<file path="config.mk">
export PLATFORM = ihp-sg13g2
export DESIGN_NAME = packet_adder_flat
export DESIGN_NICKNAME = d
export VERILOG_FILES = /design/src/rtl/packet_adder_if.sv /design/src/rtl/packet_adder.sv /design/src/flat_wrapper.sv
export SDC_FILE = /design/constraint.sdc
export NUM_CORES = 1
export LEC_CHECK = 0
export ABC_AREA = 0
export BUFFER_PORTS_ARGS = -buffer_cell sg13g2_buf_2
export CAP_MARGIN = 15
export CORE_ASPECT_RATIO = 0.9
export CORE_MARGIN = 17
export CORE_UTILIZATION = 35
export DETAILED_ROUTE_END_ITERATION = 7
export GPL_TIMING_DRIVEN = 0
export PLACE_DENSITY_LB_ADDON = 0.08
export SLEW_MARGIN = 20
export SYNTH_ARGS = -nofsm -noshare
export SYNTH_HDL_FRONTEND = slang
export SYNTH_SLANG_ARGS = --single-unit
</file>
<file path="constraint.sdc">
create_clock -name clk -period 1.35 [get_ports clk]
set_clock_uncertainty 0.05 [all_clocks]
set_input_delay 0.27 -clock clk [delete_from_list [all_inputs] [get_ports clk]]
set_output_delay 0.27 -clock clk [all_outputs]
set_load 0.01 [all_outputs]
</file>
<file path="src/rtl/packet_adder_if.sv">
// packet_adder_if: bundles the packet input stream and result output stream
// of packet_adder.
//   in_valid/in_ready/in_sop/in_eop/in_data : framed word stream into the adder
//   out_valid/out_ready/out_sum/out_len/out_ovf : per-packet result stream
//   err : one-cycle framing error pulse
// master = packet source / result consumer side, slave = packet_adder side.
interface packet_adder_if #(
    parameter int DATA_W = 8,
    parameter int SUM_W  = 16,
    parameter int LEN_W  = 8
);
    logic              in_valid;
    logic              in_ready;
    logic              in_sop;
    logic              in_eop;
    logic [DATA_W-1:0] in_data;
    logic              out_valid;
    logic              out_ready;
    logic [SUM_W-1:0]  out_sum;
    logic [LEN_W-1:0]  out_len;
    logic              out_ovf;
    logic              err;

    modport master (
        output in_valid, in_sop, in_eop, in_data, out_ready,
        input  in_ready, out_valid, out_sum, out_len, out_ovf, err
    );

    modport slave (
        input  in_valid, in_sop, in_eop, in_data, out_ready,
        output in_ready, out_valid, out_sum, out_len, out_ovf, err
    );
endinterface

</file>
<file path="src/rtl/packet_adder.sv">
// packet_adder: sums the words of each framed packet and emits one result
// (sum modulo 2^SUM_W, saturating word count, overflow flag) per packet.
// Ports:
//   clk   : sole clock, rising edge
//   rst_n : synchronous reset, active HIGH despite the name
//   bus   : packet_adder_if slave modport (input stream, result stream, err)
//
// state | meaning
// IDLE  | waiting for a sop beat; non-sop beats are dropped with err
// ACCUM | inside a packet, accumulating words until eop
// DONE  | result presented on out_*, input stalled until out_ready
module packet_adder #(
    parameter int DATA_W = 8,
    parameter int SUM_W  = 16,
    parameter int LEN_W  = 8
) (
    input  logic           clk,
    input  logic           rst_n,
    packet_adder_if.slave  bus
);
    typedef enum logic [1:0] {IDLE, ACCUM, DONE} state_t;

    localparam logic [LEN_W-1:0] LEN_MAX = {LEN_W{1'b1}};

    state_t             state_q, state_d;
    logic [SUM_W-1:0]   acc_q, acc_d;
    logic [LEN_W-1:0]   len_q, len_d;
    logic               ovf_q, ovf_d;
    logic               err_q, err_d;
    logic               in_ready_q;
    logic               out_valid_q;
    logic [SUM_W-1:0]   out_sum_q;
    logic [LEN_W-1:0]   out_len_q;
    logic               out_ovf_q;
    logic               accept;
    logic [SUM_W:0]     sum_ext;

    assign accept  = bus.in_valid && in_ready_q;
    // One extra bit captures the carry out of the SUM_W-bit accumulator.
    assign sum_ext = (SUM_W+1)'(acc_q) + (SUM_W+1)'(bus.in_data);

    always_comb begin
        state_d = state_q;
        acc_d   = acc_q;
        len_d   = len_q;
        ovf_d   = ovf_q;
        err_d   = 1'b0;
        case (state_q)
            IDLE, ACCUM: begin
                if (accept) begin
                    if (bus.in_sop) begin
                        // A sop inside a packet abandons the partial packet.
                        err_d   = (state_q == ACCUM);
                        acc_d   = SUM_W'(bus.in_data);
                        len_d   = LEN_W'(1);
                        ovf_d   = 1'b0;
                        state_d = bus.in_eop ? DONE : ACCUM;
                    end else if (state_q == IDLE) begin
                        err_d = 1'b1;
                    end else begin
                        acc_d = sum_ext[SUM_W-1:0];
                        ovf_d = ovf_q | sum_ext[SUM_W];
                        if (len_q == LEN_MAX) begin
                            ovf_d = 1'b1;
                        end else begin
                            len_d = len_q + LEN_W'(1);
                        end
                        if (bus.in_eop) begin
                            state_d = DONE;
                        end
                    end
                end
            end
            DONE: begin
                if (bus.out_ready) begin
                    state_d = IDLE;
                end
            end
            default: state_d = IDLE;
        endcase
    end

    always_ff @(posedge clk) begin
        if (rst_n) begin
            state_q     <= IDLE;
            acc_q       <= '0;
            len_q       <= '0;
            ovf_q       <= 1'b0;
            err_q       <= 1'b0;
            in_ready_q  <= 1'b0;
            out_valid_q <= 1'b0;
            out_sum_q   <= '0;
            out_len_q   <= '0;
            out_ovf_q   <= 1'b0;
        end else begin
            state_q     <= state_d;
            acc_q       <= acc_d;
            len_q       <= len_d;
            ovf_q       <= ovf_d;
            err_q       <= err_d;
            in_ready_q  <= (state_d != DONE);
            out_valid_q <= (state_d == DONE);
            // Capture the result only on entry to DONE so it holds afterwards.
            if (state_q != DONE && state_d == DONE) begin
                out_sum_q <= acc_d;
                out_len_q <= len_d;
                out_ovf_q <= ovf_d;
            end
        end
    end

    assign bus.in_ready  = in_ready_q;
    assign bus.out_valid = out_valid_q;
    assign bus.out_sum   = out_sum_q;
    assign bus.out_len   = out_len_q;
    assign bus.out_ovf   = out_ovf_q;
    assign bus.err       = err_q;
endmodule

</file>
<file path="src/flat_wrapper.sv">
// flat-port wrapper written by rule: the top's interface ports become plain ports
module packet_adder_flat 
#(
    parameter int DATA_W = 8,
    parameter int SUM_W  = 16,
    parameter int LEN_W  = 8
)
  (clk, rst_n, bus_in_valid, bus_in_sop, bus_in_eop, bus_in_data, bus_out_ready, bus_in_ready, bus_out_valid, bus_out_sum, bus_out_len, bus_out_ovf, bus_err);
  packet_adder_if #(.DATA_W(DATA_W), .SUM_W(SUM_W), .LEN_W(LEN_W)) bus_i ();
  input  logic clk;
  input  logic rst_n;
  input wire logic [$bits(bus_i.in_valid)-1:0] bus_in_valid;
  input wire logic [$bits(bus_i.in_sop)-1:0] bus_in_sop;
  input wire logic [$bits(bus_i.in_eop)-1:0] bus_in_eop;
  input wire logic [$bits(bus_i.in_data)-1:0] bus_in_data;
  input wire logic [$bits(bus_i.out_ready)-1:0] bus_out_ready;
  output wire logic [$bits(bus_i.in_ready)-1:0] bus_in_ready;
  output wire logic [$bits(bus_i.out_valid)-1:0] bus_out_valid;
  output wire logic [$bits(bus_i.out_sum)-1:0] bus_out_sum;
  output wire logic [$bits(bus_i.out_len)-1:0] bus_out_len;
  output wire logic [$bits(bus_i.out_ovf)-1:0] bus_out_ovf;
  output wire logic [$bits(bus_i.err)-1:0] bus_err;
  assign bus_i.in_valid = bus_in_valid;
  assign bus_i.in_sop = bus_in_sop;
  assign bus_i.in_eop = bus_in_eop;
  assign bus_i.in_data = bus_in_data;
  assign bus_i.out_ready = bus_out_ready;
  assign bus_in_ready = bus_i.in_ready;
  assign bus_out_valid = bus_i.out_valid;
  assign bus_out_sum = bus_i.out_sum;
  assign bus_out_len = bus_i.out_len;
  assign bus_out_ovf = bus_i.out_ovf;
  assign bus_err = bus_i.err;
  packet_adder #(.DATA_W(DATA_W), .SUM_W(SUM_W), .LEN_W(LEN_W)) u_core (.clk(clk), .rst_n(rst_n), .bus(bus_i));
endmodule
</file>
==> impl_metrics.py <==
metrics = {
    "hold_path": {
        "hp-class": "input pin to flip-flop",
    },
    "synth": {
        "ys_seq_elements": 54,
        "yosys.area_share.simple": 0.2714,
        "syn_avg_cell_area_sq_um": 14.87,
        "syn_area_sq_um": 5650,
        "synthMuxAreaShare": 0.009634,
        "synthCells": 380,
        "synth_comb_area_leader": "simple AND/OR/NAND/NOR gates",
        "synth_compound_area_frac": 0.1756,
        "synth-main-ff-cell": "dfrbpq_1",
        "synth_xor_area_frac": 0.02312,
        "seq_area_frac_synth": 0.4682,
        "yosysUniqueCellTypes": 35,
        "yosys_warnings": 1,
    },
    "setup_path": {
        "cpMostUsedCell": "a221oi_1",
        "cp.buffers_inverters": 2,
        "crit_type": "input pin to flip-flop",
        "end_kind": "flip-flop",
        "cp.arrival_ns": 1.50,
        "path_delay_family": "compound AO/OA/AOI/OAI gates",
        "slowest_stage": "a221oi_1",
        "start_kind": "input pin",
        "crit_path_max_fanout": 8,
        "cpPeakStageDelay_ns": 0.25,
        "crit_required_ns": 1.42,
        "crit_chain": "buf_8 > buf_1 > a221oi_1 > a21oi_2 > a221oi_1 > or4_1 > o21ai_1 > a221oi_1 > a21oi_1",
    },
    "global_route": {
        "grt_pass1_vias": 3165,
        "grt_max_degree": 9,
        "grt_pass1_wl_mm": 20.87,
        "grt_use_total": 0.07209,
        "antenna_found_initial": 0,
        "grt-ovfl-total": 0,
    },
    "power_and_ir_drop": {
        "power_density_nw_per_um2": 426.5,
        "switching_share": 0.1847,
        "p_seq_frac": 0.701,
        "vdd_drop_max_mv": 7.188,
        "combPwrFrac": 0.098,
        "net-switching-power_mw": 0.5772,
        "pwr-share-clk": 0.201,
        "leakagePower_nw": 547.5,
        "internal-power_mw": 2.547,
    },
    "clocking": {
        "htree_levels": 3,
        "cts_inserted_buffers": 9,
        "clock_sinks": 54,
        "clock_path_buffers": 2,
        "clk_pin_slew_ns": 0.05,
        "clock_latency_ns": 0.25,
        "tritoncts": "done",
        "clockRootBuffer": "buf_4",
    },
    "floorplanning": {
        "die_h_microns": 154.5,
        "fp.coreArea_sq_um": 15640,
        "initial_utilization": 0.3613,
        "taps": 0,
        "io_pins": 42,
        "num_rows": 31,
        "die_w_microns": 167.9,
        "dieArea_sq_um": 25950,
    },
    "route": {
        "drtIter0Drc": 159,
        "detail_route.first_pass.iterations": 4,
        "vias": 3077,
        "routedWlPerCell_microns": 25.48,
        "route.detailed.drc": 0,
        "viasPerCell": 5.741,
        "wl_mm": 13.66,
        "ant_nets": 0,
    },
    "finish": {
        "fillCellCount": 968,
        "area_delta_synth_final_pct": 29.64,
        "drive_above_1_share": 0.2407,
        "antennaDiodeCount": 0,
        "nets": 550,
    },
    "place": {
        "gp_congestion": 0.4628,
        "portBuffers": 38,
        "dp_hpwl_mm": 10.00,
        "preCtsSetupSlack_ns": -0.7693,
    },
    "timing": {
        "tightest_slew_ns": 0.2597,
        "fin_setup_tns_ns": -0.6846,
        "setup_viol": 19,
        "finalCritPeriodShare": 1.060,
        "fmax_mhz": 698.8,
        "min_period_ns": 1.431,
        "drv_slew": 0,
        "rsz0062_at_grt": "true",
        "drv_fanout": 0,
        "slew_headroom": 0.8964,
        "holdWs_ns": 0.1763,
        "finalHoldViolations": 0,
        "worst_slack_ns": -0.08104,
    },
    "run_status": {
        "violations": "negative setup slack",
        "status": "finished with violations",
    },
    "run": {
        "drv_cap": 0,
    },
}
==> final cells by class <==
cell class | count | area, sq um | share of cell area
clock inverters | 2 | 10.89 | 0.001486
inverters | 15 | 87.09 | 0.01189
plain buffers | 17 | 181.4 | 0.02477
flip-flops and latches | 54 | 2664 | 0.3636
multi-input cells | 290 | 2858 | 0.3901
tie cells | 54 | 391.9 | 0.05351
repair buffers | 95 | 1002 | 0.1367
clock buffers | 9 | 130.6 | 0.01784
==> logic make-up (layout without fill, tap and decap cells) <==
family / count (synthesis) / after routing
xor gates and xnor gates: 9 / 9
AOI/OAI and AO/OA: 100 / 100
and+or+nand+nor: 178 / 178
buffers and inverters: 35 / 138
muxes: 3 / 3
DFF: 54 / 54
other: 1 / 54
==> power by group through the flow <==
stage               combinational (mW)  clock (mW)  sequential (mW)
floorplan                        0.153           0             2.22
global placement                 0.230           0             2.22
detailed placement               0.245           0             2.22
CTS                              0.277       0.656             2.19
global route                     0.337       0.724             2.19
finish                           0.305       0.628             2.19
==> timing repair <==
item,in CTS,in global routing
setup buffers,19,19
hold endpoints to repair,0,0
setup endpoints to repair,42,43
hold buffers,0,0
resized for setup,50,41
pin swaps,25,40
==> cell usage after synthesis (3+ instances only) <==
| master | count | share of area |
|---|---|---|
| a21o_1 | 5 | 0.011 |
| a21oi_1 | 31 | 0.050 |
| a221oi_1 | 9 | 0.023 |
| a22oi_1 | 7 | 0.013 |
| and2_1 | 16 | 0.026 |
| and3_1 | 4 | 0.0090 |
| buf_1 | 12 | 0.015 |
| buf_2 | 3 | 0.0048 |
| buf_4 | 3 | 0.0077 |
| dfrbpq_1 | 54 | 0.47 |
| inv_1 | 15 | 0.014 |
| mux2_1 | 3 | 0.0096 |
| nand2_1 | 45 | 0.058 |
| nand3_1 | 17 | 0.027 |
| nor2_1 | 49 | 0.063 |
| nor3_1 | 17 | 0.027 |
| nor4_1 | 4 | 0.0077 |
| o21ai_1 | 47 | 0.075 |
| or2_1 | 8 | 0.013 |
| xnor2_1 | 3 | 0.0077 |
| xor2_1 | 6 | 0.015 |
==> placed cells by master, fill, tap and decap left out, drive strengths merged, types with 3 or more instances in the layout <==
cell type	count
nor4	5
nand2	46
buf	121
a221oi	9
nor2	51
xor2	6
a22oi	7
dfrbpq	54
and2	16
nand3	17
and3	4
inv	17
o21ai	47
a21oi	32
tiehi	54
or2	8
nor3	19
a21o	5
xnor2	3
mux2	3
==> through the flow <==
| step | instances | total power [mW] | util | area, sq um |
|---|---|---|---|---|
| finish | 536 | 3.124 | 0.4684 | 7325 |
| global route | 536 | 3.247 | 0.4684 | 7325 |
| CTS | 520 | 3.120 | 0.4488 | 7018 |
| detailed placement | 490 | 2.466 | 0.4168 | 6517 |
| global placement | 471 | 2.451 | 0.4080 | 6379 |
| floorplan | 433 | 2.372 | - | 6035 |
==> routing by layer <==
layer | part of all wire | up-vias | routed length [microns] | global-route usage
Metal5 | 0 | - | 0 | 0
Metal4 | 0.036 | 0 | 487 | 0.001064
Metal3 | 0.45 | 93 | 6156 | 0.1198
Metal2 | 0.51 | 1364 | 7011 | 0.1739
Metal1 | - | 1620 | - | -
==> final timing paths <==
check	to	from	depth (start not counted)	slack, ns
hold reg to reg	u_core.bus.out_sum[8]$_SDFFE_PP0P_	u_core.bus.out_sum[8]$_SDFFE_PP0P_	2	0.24
hold / removal	u_core.state_q[0]$_SDFF_PP0_	bus_in_eop	2	0.18
setup / recovery	u_core.bus.out_sum[7]$_SDFFE_PP0P_	bus_in_data[2]	9	-0.08
setup reg to reg	u_core.bus.out_ovf$_SDFFE_PP0P_	u_core.state_q[1]$_SDFF_PP0_	9	-0.08
==> state kept, by name, summed over array words and instances, names as in the netlist <==
register / cells
u_core.bus.in_ready: 1
u_core.bus.err: 1
u_core.ovf_q: 1
u_core.len_q: 8
u_core.bus.out_ovf: 1
u_core.acc_q: 16
u_core.bus.out_sum: 16
u_core.bus.out_len: 8
u_core.state_q: 2
Power figures use the tool's default switching activity.
